===== config.mk =====
export PLATFORM = asap7
export DESIGN_NAME = alu_seq_flat
export DESIGN_NICKNAME = d
export VERILOG_FILES = /design/src/rtl/alu_pkg.sv /design/src/rtl/alu_seq_if.sv /design/src/rtl/alu_mul_iter.sv /design/src/rtl/alu_seq.sv /design/src/flat_wrapper.sv
export SDC_FILE = /design/constraint.sdc
export NUM_CORES = 1
export LEC_CHECK = 0
export BUFFER_PORTS_ARGS = -buffer_cell BUFx4_ASAP7_75t_R
export CORE_MARGIN = 1.5
export CORE_UTILIZATION = 30
export CORNER = BC
export CTS_BUF_LIST = BUFx2_ASAP7_75t_R BUFx4_ASAP7_75t_R BUFx8_ASAP7_75t_R
export CTS_CLUSTER_DIAMETER = 25
export CTS_CLUSTER_SIZE = 8
export DETAILED_ROUTE_END_ITERATION = 10
export PLACE_DENSITY_LB_ADDON = 0.1
export SETUP_SLACK_MARGIN = 50.0
export SYNTH_ARGS = -nofsm -noshare
export SYNTH_HDL_FRONTEND = slang
export SYNTH_HIERARCHICAL = 1
export SYNTH_MINIMUM_KEEP_SIZE = 0
export SYNTH_SLANG_ARGS = --single-unit

===== constraint.sdc =====
# times in ps, capacitances in fF
create_clock -name clk -period 430 [get_ports clk]
set_input_delay 107.5 -clock clk [delete_from_list [all_inputs] [get_ports clk]]
set_output_delay 107.5 -clock clk [all_outputs]
set_load 0.5 [all_outputs]

===== src/rtl/alu_pkg.sv =====
// Shared types for the sequential ALU: opcodes, status flags and FSM states.
package alu_pkg;

    typedef enum logic [2:0] {
        OP_ADD = 3'd0,
        OP_SUB = 3'd1,
        OP_AND = 3'd2,
        OP_OR  = 3'd3,
        OP_XOR = 3'd4,
        OP_SHL = 3'd5,
        OP_SHR = 3'd6,
        OP_MUL = 3'd7
    } alu_op_e;

    typedef struct packed {
        logic Z;
        logic N;
        logic C;
        logic V;
    } alu_flags_t;

    typedef enum logic [1:0] {
        ST_IDLE,
        ST_MUL,
        ST_HOLD
    } alu_state_e;

endpackage


===== src/rtl/alu_seq_if.sv =====
// Operand/result handshake bundle between the issue logic and the sequential ALU.
interface alu_seq_if
    import alu_pkg::*;
#(
    parameter int WIDTH = 16
) ();

    logic             in_valid;
    logic             in_ready;
    logic [WIDTH-1:0] A;
    logic [WIDTH-1:0] B;
    logic [2:0]       ALU_Sel;
    logic             out_valid;
    logic             out_ready;
    logic [WIDTH-1:0] ALU_Out;
    alu_flags_t       flags;

    modport master (
        output in_valid, A, B, ALU_Sel, out_ready,
        input  in_ready, out_valid, ALU_Out, flags
    );

    modport slave (
        input  in_valid, A, B, ALU_Sel, out_ready,
        output in_ready, out_valid, ALU_Out, flags
    );

endinterface


===== src/rtl/alu_mul_iter.sv =====
// Iterative shift-add multiplier: one multiplier bit per cycle, WIDTH cycles per product.
module alu_mul_iter #(
    parameter int WIDTH = 16
) (
    input  logic               clk,
    input  logic               rst_n,
    input  logic               start,
    input  logic [WIDTH-1:0]   a,
    input  logic [WIDTH-1:0]   b,
    output logic               done,
    output logic [2*WIDTH-1:0] prod
);

    localparam int CW = $clog2(WIDTH) + 1;
    localparam logic [CW-1:0] LAST = CW'(WIDTH - 1);

    logic [2*WIDTH-1:0] mcand;
    logic [2*WIDTH-1:0] acc;
    logic [2*WIDTH-1:0] acc_next;
    logic [WIDTH-1:0]   mplier;
    logic [CW-1:0]      cnt;
    logic               busy;

    // prod is the accumulator after the current iteration, so it is final while done is high
    assign acc_next = acc + (mplier[0] ? mcand : '0);
    assign done     = busy && (cnt == LAST);
    assign prod     = acc_next;

    always_ff @(posedge clk or negedge rst_n) begin
        if (!rst_n) begin
            mcand  <= '0;
            mplier <= '0;
            acc    <= '0;
            cnt    <= '0;
            busy   <= 1'b0;
        end else if (start) begin
            mcand  <= {{WIDTH{1'b0}}, a};
            mplier <= b;
            acc    <= '0;
            cnt    <= '0;
            busy   <= 1'b1;
        end else if (busy) begin
            acc    <= acc_next;
            mcand  <= mcand << 1;
            mplier <= mplier >> 1;
            if (done) begin
                busy <= 1'b0;
                cnt  <= '0;
            end else begin
                cnt <= cnt + 1'b1;
            end
        end
    end

endmodule


===== src/rtl/alu_seq.sv =====
// Handshaked sequential ALU: single-cycle ops load the result at accept, MUL runs iteratively.
module alu_seq
    import alu_pkg::*;
#(
    parameter int WIDTH = 16
) (
    input logic      clk,
    input logic      rst_n,
    alu_seq_if.slave bus
);

    localparam int SHW = $clog2(WIDTH);

    alu_state_e         state;
    alu_op_e            op;
    logic               accept;
    logic               out_valid_q;
    logic [WIDTH-1:0]   alu_out_q;
    alu_flags_t         flags_q;

    logic [SHW-1:0]     shamt;
    logic [WIDTH:0]     sum_ext;
    logic [WIDTH:0]     diff_ext;
    logic [WIDTH:0]     shl_ext;
    logic [WIDTH:0]     shr_ext;
    logic [WIDTH-1:0]   alu_res;
    logic               alu_c;
    logic               alu_v;
    alu_flags_t         alu_flags;

    logic               mul_start;
    logic               mul_done;
    logic [2*WIDTH-1:0] mul_prod;
    alu_flags_t         mul_flags;

    assign op          = alu_op_e'(bus.ALU_Sel);
    assign bus.in_ready = (state == ST_IDLE) || (state == ST_HOLD && bus.out_ready);
    assign accept      = bus.in_valid && bus.in_ready;
    assign mul_start   = accept && (op == OP_MUL);

    assign bus.out_valid = out_valid_q;
    assign bus.ALU_Out   = alu_out_q;
    assign bus.flags     = flags_q;

    // Shifts run in WIDTH+1 bits so the last bit shifted out lands in the spare bit
    always_comb begin
        shamt    = bus.B[SHW-1:0];
        sum_ext  = {1'b0, bus.A} + {1'b0, bus.B};
        diff_ext = {1'b0, bus.A} - {1'b0, bus.B};
        shl_ext  = {1'b0, bus.A} << shamt;
        shr_ext  = {bus.A, 1'b0} >> shamt;
        alu_res  = '0;
        alu_c    = 1'b0;
        alu_v    = 1'b0;
        case (op)
            OP_ADD: begin
                alu_res = sum_ext[WIDTH-1:0];
                alu_c   = sum_ext[WIDTH];
                alu_v   = (bus.A[WIDTH-1] == bus.B[WIDTH-1]) && (sum_ext[WIDTH-1] != bus.A[WIDTH-1]);
            end
            OP_SUB: begin
                alu_res = diff_ext[WIDTH-1:0];
                alu_c   = diff_ext[WIDTH];
                alu_v   = (bus.A[WIDTH-1] != bus.B[WIDTH-1]) && (diff_ext[WIDTH-1] != bus.A[WIDTH-1]);
            end
            OP_AND: alu_res = bus.A & bus.B;
            OP_OR:  alu_res = bus.A | bus.B;
            OP_XOR: alu_res = bus.A ^ bus.B;
            OP_SHL: begin
                alu_res = shl_ext[WIDTH-1:0];
                alu_c   = shl_ext[WIDTH];
            end
            OP_SHR: begin
                alu_res = shr_ext[WIDTH:1];
                alu_c   = shr_ext[0];
            end
            default: ;
        endcase
        alu_flags.Z = (alu_res == '0);
        alu_flags.N = alu_res[WIDTH-1];
        alu_flags.C = alu_c;
        alu_flags.V = alu_v;
        mul_flags.Z = (mul_prod[WIDTH-1:0] == '0);
        mul_flags.N = mul_prod[WIDTH-1];
        mul_flags.C = |mul_prod[2*WIDTH-1:WIDTH];
        mul_flags.V = 1'b0;
    end

    alu_mul_iter #(.WIDTH(WIDTH)) u_mul (
        .clk   (clk),
        .rst_n (rst_n),
        .start (mul_start),
        .a     (bus.A),
        .b     (bus.B),
        .done  (mul_done),
        .prod  (mul_prod)
    );

    // A new accept in HOLD replaces the handshaked result in the same edge
    always_ff @(posedge clk or negedge rst_n) begin
        if (!rst_n) begin
            state       <= ST_IDLE;
            out_valid_q <= 1'b0;
            alu_out_q   <= '0;
            flags_q     <= '0;
        end else if (state == ST_MUL) begin
            if (mul_done) begin
                state       <= ST_HOLD;
                out_valid_q <= 1'b1;
                alu_out_q   <= mul_prod[WIDTH-1:0];
                flags_q     <= mul_flags;
            end
        end else if (accept) begin
            if (op == OP_MUL) begin
                state       <= ST_MUL;
                out_valid_q <= 1'b0;
            end else begin
                state       <= ST_HOLD;
                out_valid_q <= 1'b1;
                alu_out_q   <= alu_res;
                flags_q     <= alu_flags;
            end
        end else if (state == ST_HOLD && bus.out_ready) begin
            state       <= ST_IDLE;
            out_valid_q <= 1'b0;
        end
    end

endmodule


===== src/flat_wrapper.sv =====
// flat-port wrapper written by rule: the top's interface ports become plain ports
module alu_seq_flat import alu_pkg::*;
#(
    parameter int WIDTH = 16
)
  (clk, rst_n, bus_in_valid, bus_A, bus_B, bus_ALU_Sel, bus_out_ready, bus_in_ready, bus_out_valid, bus_ALU_Out, bus_flags);
  alu_seq_if #(.WIDTH(WIDTH)) bus_i ();
  input logic clk;
  input logic rst_n;
  input wire logic [$bits(bus_i.in_valid)-1:0] bus_in_valid;
  input wire logic [$bits(bus_i.A)-1:0] bus_A;
  input wire logic [$bits(bus_i.B)-1:0] bus_B;
  input wire logic [$bits(bus_i.ALU_Sel)-1:0] bus_ALU_Sel;
  input wire logic [$bits(bus_i.out_ready)-1:0] bus_out_ready;
  output wire logic [$bits(bus_i.in_ready)-1:0] bus_in_ready;
  output wire logic [$bits(bus_i.out_valid)-1:0] bus_out_valid;
  output wire logic [$bits(bus_i.ALU_Out)-1:0] bus_ALU_Out;
  output wire logic [$bits(bus_i.flags)-1:0] bus_flags;
  assign bus_i.in_valid = bus_in_valid;
  assign bus_i.A = bus_A;
  assign bus_i.B = bus_B;
  assign bus_i.ALU_Sel = bus_ALU_Sel;
  assign bus_i.out_ready = bus_out_ready;
  assign bus_in_ready = bus_i.in_ready;
  assign bus_out_valid = bus_i.out_valid;
  assign bus_ALU_Out = bus_i.ALU_Out;
  assign bus_flags = bus_i.flags;
  alu_seq #(.WIDTH(WIDTH)) u_core (.clk(clk), .rst_n(rst_n), .bus(bus_i));
endmodule

* Yosys cells after proc, flatten, opt, wreduce, memory -nomap -nowiden
Cells that the tools add are included.
** Word-level totals
- Flip-flop bits (word level) :: 109
- Input bits :: 39
- Output and inout bits :: 22
- Word-level logic and storage cells :: 88
** Cells by class
- $add $sub $neg :: 4
- Equal/unequal tests :: 16
- Shift operators :: 2
- Multiplexer cells :: 34
- Bitwise gates (word level) :: 3
- Reductions and logical operators :: 17
** Operators by type and width (count)
- $mux 32 :: 5
- $pmux 16 s7 :: 1
- $mux 16 :: 6
- $add 32x32->32 :: 1
- $logic_not 16->1 :: 2
- $add 16x16->17 :: 1
- $shl 16x4->17 :: 1
- $shr 17x4->17 :: 1
- $sub 16x16->17 :: 1
- $and 16x16->16 :: 1
- $mux 4 :: 4
- $or 16x16->16 :: 1
- $reduce_or 16->1 :: 1
- $xor 16x16->16 :: 1
- $mux 5 :: 3
- $eq 3x3->1 const B :: 4
- $mux 2 :: 5
- $mux 1 :: 8
- $eq 3x2->1 const B :: 2
- $logic_and 1x1->1 :: 6
- $add 5x1->5 const B :: 1
- $eq 5x4->1 const B :: 1
- $ne 2x1->1 const B :: 2
- $pmux 1 s4 :: 1
- other kinds (13) :: 16

* Logic depth before layout (Yosys ltp)
Gate-level depths: netlist (run 1).
- Depth after elaboration :: 7
- Mapped depth :: 21
- Mapped depth without buffers :: 16

* Modules after synthesis
The synthesis (run 1) kept the hierarchy.
** By module, submodules not included
- alu_mul_iter :: times used 1, cells an instance 900, area each 116.378 um2, seq. area each 32.601 um2
- alu_seq :: times used 1, cells an instance 735, area each 82.552 um2, seq. area each 7.961 um2

* Worst setup path after synthesis (run 1)
OpenSTA, ideal clock, no wires.
- Path kind :: reg-to-reg
- From :: register u_core.u_mul.mplier[0]
- To :: register u_core.flags_q, in the netlist u_core/bus.flags[1]
- Library setup time :: 5.6 ps
- Data arrival time :: 483.6 ps
- Required time :: 424.4 ps
- Path slack :: -59.2 ps
- Stages on the path, launching flop included :: 22
- Path buffers :: 5
- Clock period less this slack :: 489.2 ps
- Cell sequence :: DFFASRHQNx1 BUFx6f BUFx6f BUFx6f BUFx3 BUFx2 OR2x2 FAx1 INVx1 AO21x1 AO221x1 AO211x2 AOI21x1 AO21x1 NAND3x1 AND3x1 XNOR2x2 OR4x1 OR5x1 OR5x1 OA21x2 AO22x1
** Between the ends
- Longest elaborated chain between the ends :: 5
** RTL lines
- from (decl) :: RTL line alu_mul_iter.sv:20 : logic [WIDTH-1:0] mplier;
- from (signal assigned) :: RTL line alu_mul_iter.sv:45 : mplier <= mplier >> 1;
- $mux 32 :: RTL line alu_mul_iter.sv:25 : assign acc_next = acc + (mplier[0] ? mcand : '0);
- $add 32x32->32 :: RTL line alu_mul_iter.sv:25
- net u_core.mul_prod[30] :: RTL line alu_seq.sv:33 : logic [2*WIDTH-1:0] mul_prod;
- $reduce_or 16->1 :: RTL line alu_seq.sv:85 : mul_flags.C = |mul_prod[2*WIDTH-1:WIDTH];
- $mux 4 :: RTL line alu_seq.sv:107 : if (mul_done) begin
- $mux 4 :: RTL line alu_seq.sv:106 : end else if (state == ST_MUL) begin
- to (signal assigned) :: RTL line alu_seq.sv:111 : flags_q <= mul_flags;
- to (signal assigned) :: RTL line alu_seq.sv:121 : flags_q <= alu_flags;
- to (decl) :: RTL line alu_seq.sv:19 : alu_flags_t flags_q;
The timed path passes the listed nets, and every way through them passes these cells. The select of a mux whose other input is x is not followed.
A chain may end at the register's enable or synchronous reset.

* Final worst setup path (run 1)
Same ends and word-level chain as after synthesis.

==> results.sh, run 1 <==
export IMPL_outcome="finished clean"
export IMPL_powerDensity_nw_per_um2=22470
export IMPL_drv_slew=0
export IMPL_fmax_ghz=2.380
export IMPL_yosysWarnings=34
export IMPL_peakVddDrop_mv=4.833
export IMPL_synth_most_common_cell="INVx1"
export IMPL_leakage_uw=0.1323
export IMPL_synthDistinctLibCells=55
export IMPL_crit_fanout=4
export IMPL_worst_slew_pin_slew_ps=118.2
export IMPL_cp_required_ps=473
export IMPL_rr_worst_depth=17
export IMPL_dieArea_sq_um=826.6
export IMPL_ios=61
export IMPL_path_clk_slew_ps=15
export IMPL_synth_common_cells="INVx1 (143), NAND2x1 (135), AO21x1 (132)"
export IMPL_wl_m2_um=2720
export IMPL_critical_path_class="reg2reg"
export IMPL_setup_worst_path_end_class="flip-flop"
export IMPL_syn_inst=1635
export IMPL_clk_latency_ps=47
export IMPL_slew_headroom_pct=63.07
export IMPL_initial_core_util_pct=30.49
export IMPL_yosysSeqAreaShare_pct=20.39
export IMPL_antenna_cells=0
export IMPL_root_buffer="BUFx8"
export IMPL_cts_hold_repair_buffers=0
export IMPL_grt_pass1_vias=13946
export IMPL_groute_usage_overall_pct=8.762
export IMPL_layout_min_cycle_time_ps=420.1
export IMPL_h_tree_depth=3
export IMPL_die_h_um=28.75
export IMPL_clock_skew_ps=3.836
export IMPL_ys_ff_latch=107
export IMPL_vias_per_cell=8.170
export IMPL_die_w_um=28.75
export IMPL_hold_viol=0
export IMPL_place_gp_congestion=0.6045
export IMPL_ys_dominant_reg_cell="DFFASRHQNx1"
export IMPL_syn2layout_area_growth_pct=9.389
export IMPL_fin_area_sq_um=217.6
export IMPL_tritoncts="done"
export IMPL_wirelength_um=6247
export IMPL_synth_area_leaders="DFFASRHQNx1 (20%), OA211x2 (6.4%), NAND2x1 (5.9%)"
export IMPL_cp_arrival_ps=463
export IMPL_hold_ws_ps=38.48
export IMPL_grt_pass1_wl_um=8902
export IMPL_drt_initial_drc_count=441
export IMPL_tns_ps=0
export IMPL_finalCritPeriodShare_pct=97.70
export IMPL_layout_drive_gt1_share_pct=40.71
export IMPL_netlist_top_cell_by_area="DFFASRHQNx1"
export IMPL_core_sq_um=652.4
export IMPL_crit_end="u_core/bus.flags[1]"
export IMPL_wl_per_cell_um=3.113
export IMPL_final_core_util_pct=33.36
export IMPL_grt_overflow_total=0
export IMPL_rrSetupSlack_ps=10
export IMPL_cts_sinks=107
export IMPL_post_route_drc_count=0
export IMPL_wl_m3_um=3003
export IMPL_synth_top_area_share_pct=20.39
export IMPL_placed_area_sq_um=211.9
export IMPL_fill_cells=3236
export IMPL_rows=94
export IMPL_cts_buffers_inserted=9
export IMPL_setup_worst_path_start_class="flip-flop"
export IMPL_drv_cap=0
export IMPL_top_layer="M5"
export IMPL_rr_endpoint="u_core/bus.flags[1]"
export IMPL_dr_wl_m4_um=441
export IMPL_synth_avg_cell_area_sq_um=0.1217
export IMPL_rsz0062_at_grt="yes"
export IMPL_worstSetupStartpoint="u_core/u_mul/mplier[0]"
export IMPL_cts_buffer_depth=2
export IMPL_portBuffers=60
export IMPL_final_antenna_net_count=0
export IMPL_total_power_uw=4891
export IMPL_firstDrtPassIters=4
export IMPL_r2r_start="u_core/u_mul/mplier[0]"
export IMPL_hold_path_class="reg2reg"
export IMPL_layout_nets=1808
export IMPL_setup_viol=0
export IMPL_async_flop_share_pct=100.0
export IMPL_hpwlAfterDp_um=4850
export IMPL_vias=16397
export IMPL_netlist_area_sq_um=198.9
export IMPL_grt_max_degree=45
-- worst min path at each step --
stage	startpoint	end	slack (ps)	cells past startpoint
2_1_floorplan	u_core/bus.ALU_Out[7]	u_core/bus.ALU_Out[7]	37	1
3_3_place_gp	u_core/bus.ALU_Out[7]	u_core/bus.ALU_Out[7]	38	1
3_5_place_dp	u_core/bus.ALU_Out[7]	u_core/bus.ALU_Out[7]	38	1
4_1_cts	u_core/bus.ALU_Out[7]	u_core/bus.ALU_Out[7]	38	1
5_1_grt	u_core/bus.ALU_Out[0]	u_core/bus.ALU_Out[0]	40	1
6_report	u_core/bus.ALU_Out[12]	u_core/bus.ALU_Out[12]	38	1
-- final cells by class --
class	count	area, sq um	share of cell area, %
clock inverters	5	0.6415	0.2948
inverters	144	6.357	2.921
clock buffers	11	1.823	0.8375
flip-flops and latches	107	40.56	18.64
tie cells	107	4.680	2.151
multi-input cells	1244	141.0	64.80
well taps	236	6.882	3.162
repair buffers	153	15.66	7.196
-- power by group --
group / leakage [uW] / switching, uW / total (uW) / internal (uW)
Clock: 0.00189 / 151 / 266 / 116
Combinational: 0.118 / 1730 / 3690 / 1960
Sequential: 0.0127 / 280 / 929 / 649
-- critical path, cell delays in order (launching register included) --
cell         delay, ps
DFFASRHQNx1         48
BUFx3               18
BUFx3               13
OR3x2               26
FAx1                21
INVx1               18
AO21x1              19
AO221x1             25
AO211x2             20
OA211x2             32
OA21x2              20
OA21x2              19
XNOR2x1             17
OR4x1               27
OR5x1               27
OR5x1               28
OA21x2              18
AO22x1              18
-- timing repair --
| action | 4_1_cts | 5_1_grt |
|---|---|---|
| pin swaps | 13 | 10 |
| setup buffers | 14 | 9 |
| endpoints found under the setup margin | 2 | 2 |
| gates resized for setup | 11 | 5 |
| cloned | 1 | 0 |
-- cell families after synthesis --
kind of cell | share of synthesized area (%)
compound gates | 31.52
fa+ha+maj | 4.068
other cells | 0.04398
buf+inv | 9.044
xor+xnor | 9.946
simple gates | 24.99
flops | 20.39
-- flip-flops by register name, indices dropped and copies added, names as in the netlist --
name                 cells
u_core/u_mul/mplier     16
u_core/bus.ALU_Out      16
u_core/state             2
u_core/u_mul/acc        32
u_core/bus.flags         3
u_core/u_mul/busy        1
u_core/u_mul/mcand      32
u_core/u_mul/cnt         5
-- placed cells by master (no fill, tap or decap), types with 5 or more instances in the layout --
master / instances
AOI211x1: 13
NOR2x2: 11
AND4x1: 18
OA211x2: 110
MAJx2: 57
NAND3x1: 8
TIEHIx1: 107
AND3x1: 60
OR5x1: 8
OAI21x1: 36
AOI21x1: 32
OA31x2: 6
AO31x2: 11
BUFx4: 60
OA21x2: 58
AND2x2: 84
NAND2x1: 134
XOR2x2: 48
AO211x2: 7
BUFx8: 10
INVx1: 142
OR2x2: 47
AO22x1: 22
AO221x1: 25
AOI22x1: 11
DFFASRHQNx1: 107
AOI221x1: 8
AO21x1: 130
AO32x1: 17
OAI22x1: 7
BUFx6f: 13
XNOR2x2: 71
AO21x2: 5
BUFx3: 76
NOR2x1: 80
AO22x2: 7
OR3x1: 45
AO222x2: 5
OR4x1: 26
-- through the flow --
step                      worst slack, ps  cells
after floorplan                    -20.29   1740
after global placement              9.275   1967
after detailed placement            7.340   1967
after CTS                           25.82   1998
after global routing              -0.5065   2007
final                               9.878   2007
-- per-layer routing --
metal | global-route usage [%] | vias up
M7 | 0 | -
M6 | 0 | 0
M5 | 1.299 | 0
M4 | 2.047 | 68
M3 | 17.47 | 826
M2 | 21.66 | 9573
M1 | - | 5930
No activity file was read; power rests on OpenSTA's default activity.
==> inputs of run 2 (changes only) <==
Settings changed: RECOVER_POWER set to 25, REMOVE_ABC_BUFFERS set to 1, TNS_END_PERCENT set to 30.
==> results.sh, run 2 (synthesis results as in run 1) <==
export IMPL_cts_sinks=107
export IMPL_layout_drive_gt1_share_pct=39.48
export IMPL_max_stage_delay_ps=52
export IMPL_finalCritPeriodShare_pct=93.01
export IMPL_wirelength_um=6259
export IMPL_die_w_um=28.75
export IMPL_final_antenna_net_count=0
export IMPL_hp_start="u_core/bus.ALU_Out[0]"
export IMPL_portBuffers=60
export IMPL_setup_viol=0
export IMPL_drv_slew=0
export IMPL_fin_area_sq_um=216.3
export IMPL_setup_worst_path_start_class="flip-flop"
export IMPL_h_tree_depth=3
export IMPL_hold_path_class="reg2reg"
export IMPL_grt_overflow_total=0
export IMPL_tns_ps=0
export IMPL_hpwlAfterDp_um=4834
export IMPL_critPathBufInv=2
export IMPL_r2r_start="u_core/u_mul/mplier[0]"
export IMPL_vias=16326
export IMPL_rrSetupSlack_ps=30
export IMPL_final_common_cell="INVx1"
export IMPL_cp_required_ps=472
export IMPL_worst_slew_pin_slew_ps=174.6
export IMPL_grt_pass1_wl_um=9051
export IMPL_core_sq_um=652.4
export IMPL_register_area_sq_um=40.56
export IMPL_post_route_drc_count=0
export IMPL_cts_buffer_depth=2
export IMPL_multi_input_area_sq_um=140.4
export IMPL_rows=94
export IMPL_dieArea_sq_um=826.6
export IMPL_clock_skew_ps=5.718
export IMPL_ios=61
export IMPL_cts_buffers_inserted=9
export IMPL_wl_per_cell_um=3.139
export IMPL_hold_ws_ps=38.37
export IMPL_drv_cap=0
export IMPL_peakVddDrop_mv=4.692
export IMPL_worstSetupStartpoint="u_core/u_mul/mplier[0]"
export IMPL_path_clk_slew_ps=20
export IMPL_root_buffer="BUFx8"
export IMPL_place_gp_congestion=0.5997
export IMPL_groute_usage_overall_pct=8.862
export IMPL_layout_nets=1795
export IMPL_drt_initial_drc_count=436
export IMPL_cp_arrival_ps=442
export IMPL_cpLargestDelayFamily="simple AND/OR/NAND/NOR gates"
export IMPL_placed_cells=1969
export IMPL_fmax_ghz=2.500
export IMPL_leakage_uw=0.1301
export IMPL_syn2layout_area_growth_pct=8.707
export IMPL_firstDrtPassIters=4
export IMPL_final_cell_mix="INVx1 (143), NAND2x1 (135), AO21x1 (131), OA211x2 (110)"
export IMPL_powerDensity_nw_per_um2=22390
export IMPL_vias_per_cell=8.188
export IMPL_slowest_stage="DFFASRHQNx1"
export IMPL_hold_viol=0
export IMPL_grt_max_degree=70
export IMPL_antenna_cells=0
export IMPL_rsz0062_at_grt="yes"
export IMPL_outcome="finished clean"
export IMPL_layout_min_cycle_time_ps=399.9
export IMPL_initial_core_util_pct=30.49
export IMPL_critical_path_class="reg2reg"
export IMPL_top_regs="u_core/u_mul/acc: 32 flops, u_core/u_mul/mcand: 32 flops"
export IMPL_placed_area_sq_um=212.0
export IMPL_path_cells="BUFx6f -> BUFx6f -> NOR2x1 -> XNOR2x2 -> AO32x1 -> AND2x2 -> AND2x2 -> NAND3x1 -> AND3x1 -> XNOR2x2 -> OR4x1 -> OR5x1 -> OR5x1 -> OA21x2 -> AO22x1"
export IMPL_slew_headroom_pct=45.42
export IMPL_grt_pass1_vias=14205
export IMPL_die_h_um=28.75
export IMPL_crit_fanout=14
export IMPL_setup_worst_path_end_class="flip-flop"
export IMPL_clk_latency_ps=49
export IMPL_tritoncts="done"
export IMPL_finalNonFillerCells=1994
export IMPL_fill_cells=3274
-- run 2: final timing paths --
kind                                           to  cells past startpoint
hold / removal              u_core/bus.ALU_Out[0]                      1
max in group asynchronous  u_core/u_mul/mplier[7]                      2
min in group asynchronous     u_core/u_mul/cnt[4]                      1
setup reg to reg              u_core/bus.flags[1]                     15
hold reg to reg             u_core/bus.ALU_Out[0]                      1
setup / recovery              u_core/bus.flags[1]                     15
-- run 2: layout make-up --
type	instances	share of cell area [%]
Clock inverter	6	0.8023
Tap cell	236	3.182
Multi-Input combinational cell	1244	64.91
Tie cell	107	2.164
Sequential cell	107	18.76
Inverter	144	2.933
Clock buffer	10	0.8091
Timing Repair Buffer	140	6.446
-- run 2: per-layer routing --
layer  routed length [um]  vias up  track usage, %
M7                      0        -               0
M1                      -     5904               -
M2                   2723     9596           21.92
M4                    406       57           1.982
M3                   3073      769           18.02
M5                     55        0          0.9301
M6                      0        0               0
-- run 2: report_power, final --
part	total (uW)	leakage [uW]	switching [uW]	internal [uW]
combinational	3630	0.115	1720	1910
sequential	934	0.0127	286	649
clock	284	0.00214	163	120
-- run 2: timing repair --
action | in CTS | in global routing
resized for setup | 1 | 1
setup buffers | 8 | 1
hold buffers | 0 | 0
setup endpoints to repair | 2 | 2
pin swaps | 14 | 2
-- run 2: worst register-to-register path, delay by kind of cell, from the launching register on --
kind | cells | stage delay (ps)
AO/OA/AOI/OAI | 3 | 63
XOR/XNOR | 2 | 56
buffers and inverters | 2 | 42
flip-flops | 1 | 52
AND/OR/NAND/NOR | 8 | 182
-- run 2: through the flow --
stage | power (uW) | utilization (%) | worst slack [ps]
2_1_floorplan | 3935 | - | -263.6
3_3_place_gp | 4533 | 32.50 | 10.69
3_5_place_dp | 4522 | 32.50 | 8.400
4_1_cts | 4855 | 33.14 | 30.56
5_1_grt | 5027 | 33.15 | 20.02
6_report | 4843 | 33.15 | 30.06
==> inputs of run 3 (changes only) <==
Settings changed: GPL_ROUTABILITY_DRIVEN set to 0, RECOVER_POWER 25 to not set, SYNTH_HIERARCHICAL 1 to not set, SYNTH_MINIMUM_KEEP_SIZE 0 to not set.
==> results.sh, run 3 <==
export IMPL_async_flop_share_pct=100.0
export IMPL_setup_worst_path_end_class="flip-flop"
export IMPL_grt_pass1_vias=13724
export IMPL_syn2layout_area_growth_pct=8.431
export IMPL_cts_buffers_inserted=9
export IMPL_synth_avg_cell_area_sq_um=0.1186
export IMPL_fmax_ghz=2.660
export IMPL_synth_common_cells="AO21x1 (154), INVx1 (145), BUFx2 (124), NAND2x1 (124), OA211x2 (120)"
export IMPL_slew_headroom_pct=15.45
export IMPL_hold_path_class="reg2reg"
export IMPL_h_tree_depth=3
export IMPL_syn_inst=1654
export IMPL_portBuffers=60
export IMPL_fin_ws_ps=54.06
export IMPL_netlist_area_sq_um=196.1
export IMPL_firstDrtPassIters=5
export IMPL_root_buffer="BUFx8"
export IMPL_synthDistinctLibCells=55
export IMPL_ys_dominant_reg_cell="DFFASRHQNx1"
export IMPL_die_h_um=28.57
export IMPL_critical_path_class="in2reg"
export IMPL_core_sq_um=648.3
export IMPL_hold_viol=0
export IMPL_grt_pass1_wl_um=8435
export IMPL_placed_cells=1968
export IMPL_hold_ws_ps=39.04
export IMPL_cp_depth=14
export IMPL_drt_initial_drc_count=447
export IMPL_path_common_cell="AND4x1"
export IMPL_final_cell_mix="AO21x1 (153), INVx1 (143), NAND2x1 (123), OA211x2 (120)"
export IMPL_drv_cap=0
export IMPL_rsz0062_at_grt="yes"
export IMPL_setup_viol=0
export IMPL_rr_worst_depth=13
export IMPL_synth_area_leaders="DFFASRHQNx1 (21%), XNOR2x2 (8.7%), OA211x2 (7.1%)"
export IMPL_total_power_uw=4842
export IMPL_final_antenna_net_count=0
export IMPL_netlist_top_cell_by_area="DFFASRHQNx1"
export IMPL_peakVddDrop_mv=4.389
export IMPL_drv_slew=0
export IMPL_dieArea_sq_um=816.0
export IMPL_synth_most_common_cell="AO21x1"
export IMPL_finalNonFillerCells=1999
export IMPL_cts_hold_repair_buffers=0
export IMPL_ys_ff_latch=107
export IMPL_path_cells="BUFx4 -> AND2x4 -> FAx1 -> OR2x2 -> AO221x1 -> OA21x2 -> XNOR2x2 -> AOI22x1 -> AND4x1 -> AND5x1 -> AND4x1 -> AND4x1 -> AND5x1 -> AO21x2"
export IMPL_hpwlAfterDp_um=4485
export IMPL_finalCritPeriodShare_pct=87.43
export IMPL_grt_overflow_total=0
export IMPL_leakage_uw=0.1299
export IMPL_vias_per_cell=8.039
export IMPL_tns_ps=0
export IMPL_rows=94
export IMPL_slowest_stage="FAx1"
export IMPL_clk_latency_ps=49
export IMPL_yosysWarnings=1
export IMPL_rrSetupSlack_ps=55
export IMPL_wl_per_cell_um=2.911
export IMPL_max_stage_delay_ps=29
export IMPL_whs_path_depth=1
export IMPL_post_route_drc_count=0
export IMPL_setup_worst_path_start_class="primary input"
export IMPL_layout_nets=1800
export IMPL_top_regs="u_core.u_mul.acc: 32 flops, u_core.u_mul.mcand: 32 flops"
export IMPL_path_clk_slew_ps=18
export IMPL_yosysSeqAreaShare_pct=20.68
export IMPL_cpLargestDelayFamily="simple AND/OR/NAND/NOR gates"
export IMPL_cp_arrival_ps=409
export IMPL_pre_cts_slack_ps=-7.305
export IMPL_synth_top_area_share_pct=20.68
export IMPL_final_common_cell="AO21x1"
export IMPL_cts_buffer_depth=2
export IMPL_cts_sinks=107
export IMPL_worst_slew_pin_slew_ps=270.6
export IMPL_crit_fanout=4
export IMPL_critPathBufInv=1
export IMPL_outcome="finished clean"
export IMPL_ios=61
export IMPL_antenna_cells=0
export IMPL_initial_core_util_pct=30.25
export IMPL_powerDensity_nw_per_um2=22770
export IMPL_cp_required_ps=463
export IMPL_tritoncts="done"
export IMPL_clock_skew_ps=5.290
export IMPL_layout_drive_gt1_share_pct=41.01
export IMPL_wirelength_um=5820
export IMPL_groute_usage_overall_pct=8.265
export IMPL_die_w_um=28.57
export IMPL_layout_min_cycle_time_ps=375.9
export IMPL_grt_max_degree=81
export IMPL_vias=16069
run 3: changes by cell type in the layout (fill, tap and decap cells not counted), moves of 13 or more:
cell / delta
OR5x1: +14
OA21x2: +31
MAJx2: -13
OR3x1: +17
XOR2x2: -33
AND2x2: -15
AO22x1: -18
XNOR2x2: +35
AND3x1: -17
AO21x1: +22
run 3: where the power goes:
group,switching [uW],internal (uW)
sequential,313,645
clock,173,114
combinational,1610,1980
run 3: cell families after synthesis:
kind of cell	synth area share [%]
DFF	20.68
AOI/OAI and AO/OA	29.84
and+or+nand+nor	25.82
buffers and inverters	10.12
other	0.02230
xor gates and xnor gates	10.25
adders and majority gates	3.257
run 3: timing repair:
action,CTS,global route
setup buffers,3,10
pin swaps,5,17
cloned,1,1
setup endpoints to repair,2,2
resized for setup,4,7
run 3: area by class of cell:
cell class                 count  area (sq um)
inverter                     150         6.678
timing repair buffer         145         14.30
clock buffer                   9         1.575
sequential                   107         40.56
tie                          107         4.680
tap                          236         6.882
fill                        3325         435.6
clock inverter                 7         1.823
multi-input combinational   1238         136.1
run 3: layer usage:
metal  GRT usage [%]  vias to the layer above  share of wire, %  wire length [um]
M7                 0                        -                 0                 0
M2             20.76                     9424                45              2594
M4             1.618                       80               5.7               329
M3             16.36                      649                48              2812
M5             1.333                        0               1.4                83
M1                 -                     5916                 -                 -
M6                 0                        0                 0                 0
run 3: worst paths after layout:
check | endpoint | start
max in group asynchronous | u_core.state[0] | rst_n
worst min register to register | u_core.bus.ALU_Out[0] | u_core.bus.ALU_Out[0]
min in group asynchronous | u_core.u_mul.acc[3] | rst_n
worst max-delay path | u_core.bus.flags[3] | bus_B[0]
worst min-delay path | u_core.bus.ALU_Out[0] | u_core.bus.ALU_Out[0]
worst max register to register | u_core.bus.flags[1] | u_core.u_mul.mplier[0]
run 3: worst reg2reg max path: cells and delay by family (launching register included):
kind	cells	stage delay (ps)
simple gates	4	109
buf+inv	2	51
xor+xnor	1	26
flops	1	53
compound gates	6	133
run 3: metrics by stage:
stage / util [%] / cell area (sq um)
6_report: 32.80 / 212.6
5_1_grt: 32.80 / 212.6
4_1_cts: 32.57 / 211.1
3_5_place_dp: 31.97 / 207.3
3_3_place_gp: 31.97 / 207.3
2_1_floorplan: - / 187.5
